## src/rtl/tv_sequencer.sv

```systemverilog
// tv_sequencer: walks every {a,b,c} combination into the sillyfunction block,
// waits a programmable settle time, samples y against the EXPECTED truth table
// and reports error count, first failing vector and a pass/fail verdict.
//
// Optional build macro TV_STOP_ON_ERR_EN: the first mismatch ends the run and
// a,b,c keep presenting the failing vector for debug.
//
// state  | meaning
// IDLE   | waiting for start after reset
// SETTLE | vector driven, counting down the settle delay
// CHECK  | sampling y and comparing against EXPECTED[idx]
// DONE   | run finished, verdict held until the next start
module tv_sequencer #(
  parameter int                  NIN      = 3,
  parameter logic [2**NIN-1:0]   EXPECTED = 8'h31,
  parameter int                  SETTLE   = 1
) (
  input  logic           clk,
  input  logic           reset_n,
  input  logic           start,
  output logic           a,
  output logic           b,
  output logic           c,
  input  logic           y,
  output logic           busy,
  output logic           done,
  output logic           pass,
  output logic [NIN:0]   err_count,
  output logic           fail_valid,
  output logic [NIN-1:0] first_fail_idx
);

  typedef enum logic [1:0] {IDLE, SETTLE_S, CHECK, DONE} state_t;

  localparam logic [NIN-1:0] IDX_LAST = {NIN{1'b1}};
  localparam logic [NIN-1:0] IDX_ONE  = NIN'(1);
  localparam logic [3:0]     CNT_INIT = 4'(SETTLE - 1);

  state_t         state_q;
  logic [NIN-1:0] idx_q;
  logic [3:0]     cnt_q;
  logic           busy_q;
  logic           done_q;
  logic           pass_q;
  logic [NIN:0]   err_q;
  logic           fvalid_q;
  logic [NIN-1:0] ffidx_q;

  logic           mismatch_d;
  logic [NIN:0]   err_d;

  // Compare the sampled y with the expected bit for the current vector; the
  // incremented count feeds the verdict so a last-vector miss is included.
  always_comb begin
    mismatch_d = y ^ EXPECTED[idx_q];
    err_d      = err_q + {{NIN{1'b0}}, mismatch_d};
  end

  // Sequencer FSM with all outputs registered.
  always_ff @(posedge clk or negedge reset_n) begin
    if (!reset_n) begin
      state_q  <= IDLE;
      idx_q    <= '0;
      cnt_q    <= '0;
      busy_q   <= 1'b0;
      done_q   <= 1'b0;
      pass_q   <= 1'b0;
      err_q    <= '0;
      fvalid_q <= 1'b0;
      ffidx_q  <= '0;
    end else begin
      done_q <= 1'b0;
      case (state_q)
        IDLE, DONE: begin
          if (start) begin
            state_q  <= SETTLE_S;
            idx_q    <= '0;
            cnt_q    <= CNT_INIT;
            err_q    <= '0;
            fvalid_q <= 1'b0;
            ffidx_q  <= '0;
            pass_q   <= 1'b0;
            busy_q   <= 1'b1;
          end
        end
        SETTLE_S: begin
          if (cnt_q == 4'd0) state_q <= CHECK;
          else               cnt_q   <= cnt_q - 4'd1;
        end
        CHECK: begin
          if (mismatch_d) begin
            err_q <= err_d;
            if (!fvalid_q) begin
              fvalid_q <= 1'b1;
              ffidx_q  <= idx_q;
            end
          end
`ifdef TV_STOP_ON_ERR_EN
          if (mismatch_d || idx_q == IDX_LAST) begin
`else
          if (idx_q == IDX_LAST) begin
`endif
            state_q <= DONE;
            busy_q  <= 1'b0;
            done_q  <= 1'b1;
            pass_q  <= (err_d == '0);
          end else begin
            idx_q   <= idx_q + IDX_ONE;
            cnt_q   <= CNT_INIT;
            state_q <= SETTLE_S;
          end
        end
        default: state_q <= IDLE;
      endcase
    end
  end

  assign a              = idx_q[NIN-1];
  assign b              = idx_q[NIN-2];
  assign c              = idx_q[NIN-3];
  assign busy           = busy_q;
  assign done           = done_q;
  assign pass           = pass_q;
  assign err_count      = err_q;
  assign fail_valid     = fvalid_q;
  assign first_fail_idx = ffidx_q;

endmodule

```

## config.mk

```make
export PLATFORM = ihp-sg13g2
export DESIGN_NAME = tv_sequencer
export DESIGN_NICKNAME = d
export VERILOG_FILES = /design/src/rtl/tv_sequencer.sv
export SDC_FILE = /design/constraint.sdc
export NUM_CORES = 1
export LEC_CHECK = 0
export ABC_CLOCK_PERIOD_IN_PS = 1200
export BUFFER_PORTS_ARGS = -buffer_cell sg13g2_buf_4
export CORE_AREA = 18 18 81 84
export CTS_CLUSTER_SIZE = 4
export DETAILED_ROUTE_END_ITERATION = 8
export DIE_AREA = 0 0 99 102
export PLACE_DENSITY = 0.76
export SETUP_SLACK_MARGIN = 0.4
export SYNTH_ARGS = -nofsm -noshare
export SYNTH_HDL_FRONTEND = slang
export SYNTH_SLANG_ARGS = --single-unit
```

## constraint.sdc

```tcl
create_clock -name clk -period 1.2 [get_ports clk]
set_clock_uncertainty 0.1 [all_clocks]
set_input_delay 0.12 -clock clk [delete_from_list [all_inputs] [get_ports clk]]
set_output_delay 0.12 -clock clk [all_outputs]
set_load 0.02 [all_outputs]
```

Word-level counts from Yosys, hierarchy flattened
Memory sizes are Yosys's and may differ from the RTL's.
Index checks and enable logic that the tools add are counted.
{"block": "word_totals", "mem_count": 1, "rom_bits": 8, "out_inout_bits": 14, "register_bits": 20}
{"block": "op_classes", "muxes": 27, "add_sub_neg": 3, "n_bitwise": 1, "n_reduce_logical": 11, "eq_ne": 11, "order_cmp": 1}
{"name": "(name not given)", "depth": 8, "width": 1, "read_ports": 1, "rd_clocked_by_memory_dff": 0, "wr": 0, "line_no": "55", "source": "mismatch_d = y ^ EXPECTED[idx_q];"}
{"operator": "$mux 4", "n": 4}
{"operator": "$ne 2x2->1 const B", "n": 7}
{"operator": "$mux 3", "n": 4}
{"operator": "$pmux 3 s2", "n": 2}
{"operator": "$pmux 4 s3", "n": 1}
{"operator": "$reduce_and 3->1", "n": 4}
{"operator": "$logic_not 4->1", "n": 2}
{"operator": "$mux 1", "n": 8}
{"operator": "$pmux 4 s2", "n": 1}
{"operator": "$mux 2", "n": 3}
{"operator": "$pmux 1 s2", "n": 3}
{"operator": "$pmux 2 s3", "n": 1}
{"operator": "$add 4x1->4", "n": 1}
{"operator": "$eq 2x2->1 const B", "n": 2}
{"operator": "$lt 3x4->1 const B", "n": 1}
{"operator": "$reduce_and 4->1", "n": 1}
{"operator": "$sub 4x1->4 const B", "n": 1}
{"operator": "$add 3x1->3 const B", "n": 1}
{"operator": "$eq 3x3->1 const B", "n": 1}
{"operator": "$eq 2x1->1 const B", "n": 1}
{"operator": "$logic_not 2->1", "n": 1}
{"operator": "$reduce_and 2->1", "n": 1}
{"operator": "$reduce_bool 2->1", "n": 1}
{"operator": "$reduce_or 2->1", "n": 1}
{"operator": "$xor 1x1->1", "n": 1}

Logic depth before layout (Yosys ltp)
Gate-level depths: netlist (run 1).
{"block": "depth", "word_depth": 7, "mapped_depth": 6, "mapped_depth_nobuf": 5}

Worst setup path after synthesis (run 1)
Ideal clock, no wire load.
{"block": "synth_timing", "kind": "flip-flop to flip-flop", "startpoint": "reg state_q[1]", "endpoint": "reg ffidx_q[1] (netlist: first_fail_idx[1])", "arrival_ns": 0.897, "path_slack_ns": 0.084, "synth_period_minus_slack_ns": 1.116, "path_stages_with_launch": 5, "cell_sequence": "dfrbpq_1 > nor2b_2 > nand4_1 > and3_1 > a21o_1"}
{"block": "synth_via", "elab_chain_len": 4, "word_cells_on_any_way": 10, "classes_between": "eq/ne (5); mux (1); reduce/logical (4)"}
{"item": "start: declaration", "line_no": "39", "source": "state_t state_q;"}
{"item": "start signal: assignment", "line_no": "62", "source": "state_q <= IDLE;"}
{"item": "start signal: assignment", "line_no": "76", "source": "state_q <= SETTLE_S;"}
{"item": "start signal: assignment", "line_no": "87", "source": "if (cnt_q == 4'd0) state_q <= CHECK;"}
{"item": "$eq 2x2->1 / $logic_not 2->1 (equally long branches)", "line_no": "73", "source": "case (state_q)"}
{"item": "$reduce_or 2->1", "line_no": "73"}
{"item": "$ne 2x2->1 (no source line) / $reduce_bool 2->1 (equally long branches)"}
{"item": "$reduce_and 4->1 (no source line)"}
{"item": "end signal: assignment", "line_no": "95", "source": "ffidx_q <= idx_q;"}
{"item": "end: declaration", "line_no": "47", "source": "logic [NIN-1:0] ffidx_q;"}
Parallel ways exist; a longest one is shown, timed or not.
A chain may end at the register's enable or synchronous reset.

Worst setup path in the final report (run 1)
{"block": "layout_timing", "startpoint": "reg state_q[1]", "endpoint": "reg err_q[2] (netlist: err_count[2])"}
{"block": "layout_via", "elab_chain_len": 4, "word_cells_on_any_way": 9, "classes_between": "eq/ne (4); mux (1); reduce/logical (4)"}
{"item": "$eq 2x2->1 / $logic_not 2->1 (equally long branches)", "line_no": "73"}
{"item": "$reduce_or 2->1", "line_no": "73"}
{"item": "$ne 2x2->1 (no source line) / $reduce_bool 2->1 (equally long branches)"}
{"item": "$reduce_and 3->1 (no source line)"}
{"item": "end signal: assignment", "line_no": "92", "source": "err_q <= err_d;"}
{"item": "end: declaration", "line_no": "45", "source": "logic [NIN:0] err_q;"}
Parallel ways exist; a longest one is shown, timed or not.

==> impl_metrics.py, run 1 <==
metrics = {
    "outcome": {
        "status": "completed",
    },
    "layout": {
        "final_core_util": 0.6860,
        "layout-drive-gt1-share": 0.3708,
        "layout_commonest_cell": "buf_1",
        "final_cell_mix": "25 x buf_1, 14 x buf_4, 12 x nand3_1, 12 x buf_2, 12 x dfrbpq_2",
        "area_delta_synth_final_pct": 44.38,
        "n_antenna_cell": 0,
        "design_area_sq_um": 2751,
        "nets": 181,
        "finalNonFillerCells": 178,
    },
    "global_routing": {
        "use_metal4": 0.008933,
        "use_metal2": 0.1542,
        "grt_pass1_wl_mm": 6.379,
        "overflow": 0,
        "busiest_layer": "Metal2",
        "use_metal3": 0.08138,
        "grt_max_degree": 9,
        "grtUsageTotal": 0.05903,
        "grt_antenna_before_repair": 0,
        "grt_pass1_vias": 1018,
    },
    "worst_hold_path": {
        "hp-class": "input pin to flop",
    },
    "floorplanning": {
        "die_x_um": 99,
        "fp.dieH_um": 102,
        "pin_count": 18,
        "rows": 17,
        "core_sq_um": 4010,
        "dieArea_sq_um": 10100,
        "initial_utilization": 0.4751,
        "tapCellCount": 0,
    },
    "place": {
        "hpwl_mm": 2.724,
        "dpl_cell_area_sq_um": 2219,
        "place_ws_ns": 0.09474,
        "gp_congestion": 0.4560,
        "dp.cells": 144,
        "port_buffers": 17,
    },
    "cts": {
        "clk_path_buf_depth": 2,
        "insertion_delay_ns": 0.20,
        "numCtsBuffers": 5,
        "clk_pin_slew_ns": 0.06,
        "root_buffer": "buf_2",
        "h-tree-depth": 2,
        "cts.sinks": 20,
        "cts_tree": "done",
    },
    "yosys": {
        "synth-seq-cells": 20,
        "syn_area_sq_um": 1905,
        "synth_cells": 117,
        "ys_seq_area_frac": 0.5143,
        "synthDistinctLibCells": 23,
        "synth_top_area_cell": "dfrbpq_1",
        "post_synth.cell_area_avg_sq_um": 16.28,
        "ys_warn_count": 1,
        "yosysTopAreaCellShare": 0.5143,
        "syn_nets": 121,
        "ys_top_cells_by_area": "dfrbpq_1 51%, nand3_1 5.7%, o21ai_1 4.8%",
    },
    "worst_setup_path": {
        "required_ns": 1.19,
        "crit_type": "flop to flop",
        "start_kind": "flop",
        "crit_arrival_ns": 1.05,
        "critPathCaptureType": "flop",
        "cp_max_fo": 4,
    },
    "detailed_routing": {
        "drt_iter0_drc": 161,
        "drcViolationCount": 0,
        "num_vias": 1143,
        "drt.antenna.violating_nets": 0,
        "totalWireLength_mm": 4.328,
        "vias_per_cell": 6.421,
        "dr.pass1.iters": 4,
        "wl_per_cell_um": 24.31,
    },
    "sta": {
        "slew_headroom": 0.9098,
        "drv_fanout": 0,
        "maxSlewViolCount": 0,
        "tns_ns": 0,
        "period_share": 0.8868,
        "fin_crit_ns": 1.064,
        "fin_ws_ns": 0.1359,
        "fmax_ghz": 0.9397,
        "rsz0062_at_grt": "yes",
        "setup_violations": 0,
        "finalHoldViolations": 0,
        "worstMarginPinSlew_ns": 0.2261,
    },
    "job": {
        "max_cap_violations": 0,
    },
    "pwr": {
        "leakage_nw": 101.2,
        "vdd_drop_max_v": 0.01145,
        "p_per_area_nw_per_um2": 1020,
    },
}
==> metrics by stage <==
stage	total power, mW	hold WS, ns
final	2.806	0.09584
after floorplan	1.793	0.1170
after detailed placement	2.090	0.1770
after global routing	2.963	0.07927
after CTS	2.550	0.01028
after global placement	2.069	0.1763
==> per-layer routing <==
layer | wire [um] | part of all wire
Metal5 | 0 | 0
Metal4 | 477 | 0.11
Metal3 | 1620 | 0.37
Metal2 | 2230 | 0.52
==> where the power goes <==
part	switching, mW	total [mW]	internal (mW)
clock	0.152	0.263	0.111
combinational	0.582	1.27	0.686
sequential	0.111	1.27	1.16
==> flip-flops by register name (all words and copies together), names as in the netlist <==
register,count
busy,1
cnt_q,4
done,1
err_count,4
fail_valid,1
first_fail_idx,3
idx_q,3
pass,1
state_q,2
==> worst max-delay path, cell delays in order (launching register included) <==
cell	delay, ns
dfrbpq_2	0.22
nor2b_2	0.12
nand4_1	0.22
buf_1	0.13
a22oi_1	0.09
a21o_1	0.09
==> cell usage after synthesis <==
library cell and count:
dfrbpq_1 20, nand3_1 12, nand2_1 11, o21ai_1 10, inv_1 9, nor3_1 7, nand2b_1 6, nor2_1 6
a21o_1 5, a21oi_1 5, a22oi_1 3, and3_1 3, nand4_1 3, or2_1 3, or4_1 3, mux2_1 2
nand3b_1 2, nor4_1 2, and2_1 1, buf_8 1, nor2b_1 1, nor2b_2 1, xnor2_1 1
==> kinds of logic (layout without fill, tap and decap cells) <==
family | after synthesis | in the layout | share of synthesized area
multiplexers | 2 | 2 | 0.01905
AO/OA/AOI/OAI | 23 | 23 | 0.1219
flip-flops | 20 | 20 | 0.5143
XOR/XNOR | 1 | 1 | 0.007620
AND/OR/NAND/NOR | 61 | 61 | 0.2991
buffers and inverters | 10 | 71 | 0.03810
==> path summary, 6_finish.rpt <==
kind,startpoint,endpoint,slack [ns],depth (start not counted)
min in group asynchronous,reset_n,first_fail_idx[0],0.25,2
hold reg to reg,pass,pass,0.22,2
setup reg to reg,state_q[1],err_count[2],0.14,5
max in group asynchronous,reset_n,cnt_q[1],0.52,2
hold / removal,start,idx_q[2],0.1,4
setup / recovery,state_q[1],err_count[2],0.14,5
==> layout make-up <==
type | instances | area [sq um]
Clock buffer | 8 | 67.13
Fill cell | 191 | 1259
Inverter | 9 | 54.43
Multi-Input combinational cell | 87 | 927.2
Sequential cell | 20 | 1002
Timing Repair Buffer | 54 | 700.4
==> repair_timing <==
item / in CTS / in global routing
resized for setup: 26 / 25
pin swaps: 7 / 14
setup buffers: 11 / 14
hold buffers: 0 / 1
hold endpoints to repair: 0 / 4
setup endpoints to repair: 26 / 29
No activity file was read; power rests on OpenSTA's default activity.
==> inputs of run 2 (changes only) <==
Settings changed: BUFFER_PORTS_ARGS -buffer_cell sg13g2_buf_4 to -buffer_cell sg13g2_buf_2, CORE_AREA 18 18 81 84 to 20 20 83 86, DIE_AREA 0 0 99 102 to 0 0 103 106.
==> run 2 against run 1 <==
- routed wire length up 9.5%
- sequential share of layout area up 1.0 points
- die area up 8.1%
- core utilization up 2.1 points
- setup slack worse by 0.052 ns
- clock power down 2%
- final area down 3.0%
- non-clock buffer count up 4
- combinational power about the same
- sequential cell count unchanged
- maximum frequency down 4.7%
==> impl_metrics.py, run 2 (synthesized netlist as in run 1, its figures left out) <==
metrics = {
    "floorplanning": {
        "pin_count": 18,
        "tapCellCount": 0,
        "die_x_um": 103,
        "dieArea_sq_um": 10920,
        "initial_utilization": 0.5048,
        "core_sq_um": 3774,
        "rows": 16,
        "fp.dieH_um": 106,
    },
    "sta": {
        "fmax_ghz": 0.8956,
        "rsz0062_at_grt": "yes",
        "fin_crit_ns": 1.117,
        "drv_fanout": 0,
        "worst_hold_slack_ns": 0.02984,
        "slew_headroom": 0.9023,
        "setup_violations": 0,
        "finalHoldViolations": 0,
        "worstMarginPinSlew_ns": 0.2449,
        "maxSlewViolCount": 0,
        "tns_ns": 0,
        "period_share": 0.9305,
    },
    "cts": {
        "insertion_delay_ns": 0.20,
        "h-tree-depth": 2,
        "cts.sinks": 20,
        "root_buffer": "buf_2",
        "cts_tree": "done",
        "clk_pin_slew_ns": 0.06,
        "numCtsBuffers": 5,
        "clk_path_buf_depth": 2,
    },
    "detailed_routing": {
        "wirelength_metal2_mm": 2.451,
        "drt_iter0_drc": 129,
        "wl_metal4_um": 407,
        "vias_per_cell": 6.412,
        "wl_per_cell_um": 26.03,
        "dr.pass1.iters": 4,
        "totalWireLength_mm": 4.737,
        "dr_wl_metal3_mm": 1.878,
        "drt.antenna.violating_nets": 0,
        "num_vias": 1167,
        "drcViolationCount": 0,
    },
    "pwr": {
        "p_clk_frac": 0.091,
        "seqPwrFrac": 0.454,
        "vdd_drop_max_v": 0.01693,
        "p_int_mw": 1.930,
        "p_comb_frac": 0.455,
        "p_switching_mw": 0.9148,
        "leakage_nw": 90.50,
        "switching_share": 0.3216,
        "p_per_area_nw_per_um2": 1066,
        "totalPowerFinal_mw": 2.845,
    },
    "global_routing": {
        "grtUsageTotal": 0.05905,
        "grt_antenna_before_repair": 0,
        "overflow": 0,
        "grt_max_degree": 9,
        "grt_pass1_vias": 1071,
        "grt_pass1_wl_mm": 6.861,
    },
    "worst_setup_path": {
        "required_ns": 1.19,
        "crit_chain": "buf_1 > nand3b_1 > a21o_2 > and3_1 > a21o_1",
        "start_kind": "flop",
        "cp_max_fo": 5,
        "slowest_stage": "dfrbpq_2",
        "crit_type": "flop to flop",
        "rr_worst_depth": 5,
        "r2r_end": "err_count[1]",
        "crit_buf_inv": 1,
        "r2r_slack_ns": 0.08,
        "cpLargestDelayFamily": "compound AO/OA/AOI/OAI gates",
        "crit_cells": 5,
        "critPathCaptureType": "flop",
        "r2r-start": "state_q[1]",
        "crit_arrival_ns": 1.11,
        "cpPeakStageDelay_ns": 0.23,
    },
    "outcome": {
        "status": "completed",
    },
    "layout": {
        "area_delta_synth_final_pct": 40.00,
        "final_cell_mix": "30 x buf_1, 28 x buf_2, 12 x nand3_1",
        "nets": 185,
        "layout-drive-gt1-share": 0.3791,
        "layout_commonest_cell": "buf_1",
        "final_core_util": 0.7067,
        "n_antenna_cell": 0,
    },
    "job": {
        "max_cap_violations": 0,
    },
    "place": {
        "gp_congestion": 0.4730,
        "hpwl_mm": 2.797,
        "port_buffers": 17,
    },
    "worst_hold_path": {
        "hp-class": "input pin to asynchronous set/reset pin",
    },
}
run 2: changes by cell type in the layout (fill, tap and decap cells not counted), sizes merged:
cell	change
buf	+5
dlygate4sd3	-1
run 2: worst max-delay path by stage:
stage                   endpoint  slack, ns       start
6_report            err_count[1]       0.08  state_q[1]
5_1_grt             err_count[1]       0.02  state_q[1]
4_1_cts             err_count[1]       0.15  state_q[1]
3_5_place_dp        err_count[1]       0.08  state_q[1]
3_3_place_gp        err_count[1]       0.14  state_q[1]
2_1_floorplan  first_fail_idx[1]       0.14  state_q[1]
run 2: power groups by stage:
stage / logic, mW / registers, mW / clock network, mW
2_1_floorplan: 0.469 / 1.32 / 0
3_3_place_gp: 0.719 / 1.29 / 0
3_5_place_dp: 0.744 / 1.29 / 0
4_1_cts: 1.01 / 1.26 / 0.263
5_1_grt: 1.38 / 1.30 / 0.290
6_report: 1.30 / 1.29 / 0.259
run 2: worst register-to-register path: stages (launching register included):
cell and delay, ns:
dfrbpq_2 0.23, buf_1 0.10, nand3b_1 0.11, a21o_2 0.19
and3_1 0.14, a21o_1 0.14
run 2: metal layers:
layer | part of all wire | GRT usage
Metal2 | 0.52 | 0.1669
Metal5 | 0 | 0
Metal3 | 0.40 | 0.08130
Metal4 | 0.086 | 0.001379
run 2: repair_timing:
item,in CTS,in global routing
hold buffers,0,0
hold endpoints to repair,0,0
gates resized for setup,32,19
pin swaps,9,5
setup buffers,24,7
setup endpoints to repair,25,28
run 2: layout make-up:
cell class                 count  area (sq um)
sequential                    20         997.9
multi-input combinational     87         952.6
fill                         166          1107
timing repair buffer          58         593.3
inverter                       9         56.25
clock buffer                   8         67.13
run 2: metrics by stage:
stage	cell area (sq um)	std cells	worst slack, ns
final	2667	182	0.08342
after global routing	2667	182	0.02295
after CTS	2482	175	0.1534
after detailed placement	2119	143	0.07893
after global placement	2119	143	0.1435
after floorplan	1916	117	0.1397
==> inputs of run 3 (changes only) <==
--- a/config.mk
+++ b/config.mk
@@ -17,2 +17,3 @@
 export SYNTH_HDL_FRONTEND = slang
 export SYNTH_SLANG_ARGS = --single-unit
+export TNS_END_PERCENT = 20
==> constraint.sdc (replaced) <==
create_clock -name clk -period 1.2 [get_ports clk]
set_clock_uncertainty 0.1 [all_clocks]
set_input_delay 0.12 -clock clk [delete_from_list [all_inputs] [get_ports clk]]
set_output_delay 0.12 -clock clk [all_outputs]
set_load 0.05 [all_outputs]
==> run 3 against run 2 <==
- combinational power down 24%
- sequential share of layout area up 5.0 points
- sequential cell count unchanged
- non-clock buffer count down 18
- final cell count down 9.9%
- routed wire length down 19%
- maximum frequency up 5.8%
- register-to-register slack better by 0.06 ns
- critical path type unchanged
- largest cell class unchanged
==> impl_metrics.py, run 3 (synthesized netlist as in run 1, its figures left out) <==
metrics = {
    "detailed_routing": {
        "drt.antenna.violating_nets": 0,
        "wl_per_cell_um": 23.47,
        "totalWireLength_mm": 3.849,
        "drcViolationCount": 0,
        "dr.pass1.iters": 4,
        "top_layer": "Metal4",
        "num_vias": 1025,
        "vias_per_cell": 6.250,
        "wl_metal4_um": 130,
        "drt_iter0_drc": 77,
        "wirelength_metal2_mm": 2.053,
        "dr_wl_metal3_mm": 1.665,
    },
    "sta": {
        "fin_ws_ns": 0.1447,
        "period_share": 0.8794,
        "rsz0062_at_grt": "yes",
        "finalHoldViolations": 0,
        "tns_ns": 0,
        "worstMarginPinSlew_ns": 0.2194,
        "slew_headroom": 0.9125,
        "drv_fanout": 0,
        "fmax_ghz": 0.9476,
        "worst_hold_slack_ns": 0.04678,
        "fin_crit_ns": 1.055,
        "setup_violations": 0,
        "maxSlewViolCount": 0,
    },
    "worst_setup_path": {
        "timing.critical_path.to": "err_count[1]",
        "crit_start": "state_q[1]",
        "r2r_slack_ns": 0.14,
        "cp_max_fo": 7,
        "slowest_stage": "dfrbpq_2",
        "required_ns": 1.18,
        "path_common_cell": "buf_2",
        "critPathCaptureType": "flop",
        "r2r-start": "state_q[1]",
        "crit_arrival_ns": 1.04,
        "crit_chain": "nor2b_2 > nand4_1 > buf_2 > buf_2 > a22oi_1 > a21o_1",
        "crit_type": "flop to flop",
        "cpPeakStageDelay_ns": 0.23,
        "start_kind": "flop",
        "rr_worst_depth": 6,
        "r2r_end": "err_count[1]",
    },
    "layout": {
        "area_delta_synth_final_pct": 22.29,
        "layout-drive-gt1-share": 0.2561,
        "n_antenna_cell": 0,
        "layout_commonest_cell": "buf_2",
        "nets": 167,
        "final_cell_mix": "27 x buf_2, 21 x buf_1, 15 x dfrbpq_1",
        "design_area_sq_um": 2330,
    },
    "cts": {
        "postCtsHoldBufs": 0,
        "cts_tree": "done",
        "h-tree-depth": 2,
        "root_buffer": "buf_2",
        "cts.sinks": 20,
        "clk_path_buf_depth": 2,
        "insertion_delay_ns": 0.20,
        "numCtsBuffers": 5,
        "clk_pin_slew_ns": 0.06,
    },
    "floorplanning": {
        "core_sq_um": 3774,
        "fp.dieH_um": 106,
        "dieArea_sq_um": 10920,
        "die_x_um": 103,
        "initial_utilization": 0.5048,
        "rows": 16,
        "tapCellCount": 0,
        "pin_count": 18,
    },
    "global_routing": {
        "grt_pass1_vias": 1019,
        "grt_pass1_wl_mm": 6.213,
        "overflow": 0,
        "grt_antenna_before_repair": 0,
        "grt_max_degree": 9,
        "grtUsageTotal": 0.05134,
    },
    "pwr": {
        "vdd_drop_max_v": 0.008300,
        "leakage_nw": 102.3,
        "p_per_area_nw_per_um2": 1080,
    },
    "place": {
        "dpl_cell_area_sq_um": 2125,
        "port_buffers": 17,
        "hpwl_mm": 2.775,
        "gp_congestion": 0.4979,
        "place_ws_ns": 0.05586,
    },
    "job": {
        "max_cap_violations": 0,
    },
    "worst_hold_path": {
        "hp-class": "input pin to asynchronous set/reset pin",
    },
    "outcome": {
        "status": "completed",
    },
}
## run 3: timing repair
| item | in CTS | in global routing |
|---|---|---|
| gates resized for setup | 6 | 6 |
| endpoints found under the setup margin | 25 | 32 |
| cloned | 0 | 0 |
| setup buffers | 8 | 4 |
| pin swaps | 5 | 3 |
## run 3: worst min-delay path by stage
stage                     startpoint            to
final                        reset_n  err_count[2]
after global routing         reset_n  err_count[2]
after CTS                    reset_n  err_count[2]
after detailed placement    cnt_q[3]      cnt_q[3]
after global placement      cnt_q[3]      cnt_q[3]
after floorplan              reset_n          busy
## run 3: routing by layer
layer	vias up	GRT usage
Metal1	523	-
Metal3	35	0.07801
Metal5	-	0
Metal4	0	0
Metal2	467	0.1361
## run 3: layout make-up
cell class | count | area (sq um)
Inverter | 9 | 52.62
Fill cell | 196 | 1444
Sequential cell | 20 | 988.8
Multi-Input combinational cell | 87 | 890.9
Clock buffer | 8 | 67.13
Timing Repair Buffer | 40 | 330.2
## run 3: report_power, final
| group | internal, mW | switching (mW) |
|---|---|---|
| Combinational | 0.378 | 0.615 |
| Sequential | 1.15 | 0.112 |
| Clock | 0.111 | 0.145 |
| Total | 1.64 | 0.873 |
## run 3: metrics by stage
step	instances	total power, mW	util
5_1_grt	164	2.652	0.6173
2_1_floorplan	117	1.906	-
6_report	164	2.516	0.6173
4_1_cts	160	2.466	0.6024
3_3_place_gp	144	2.121	0.5630
3_5_place_dp	144	2.158	0.5630
## run 3: worst max-delay path: cells and delay by family, from the launching register on
kind | cells | cell delay [ns]
DFF | 1 | 0.23
AOI/OAI and AO/OA | 2 | 0.17
buffers and inverters | 2 | 0.20
and+or+nand+nor | 2 | 0.23
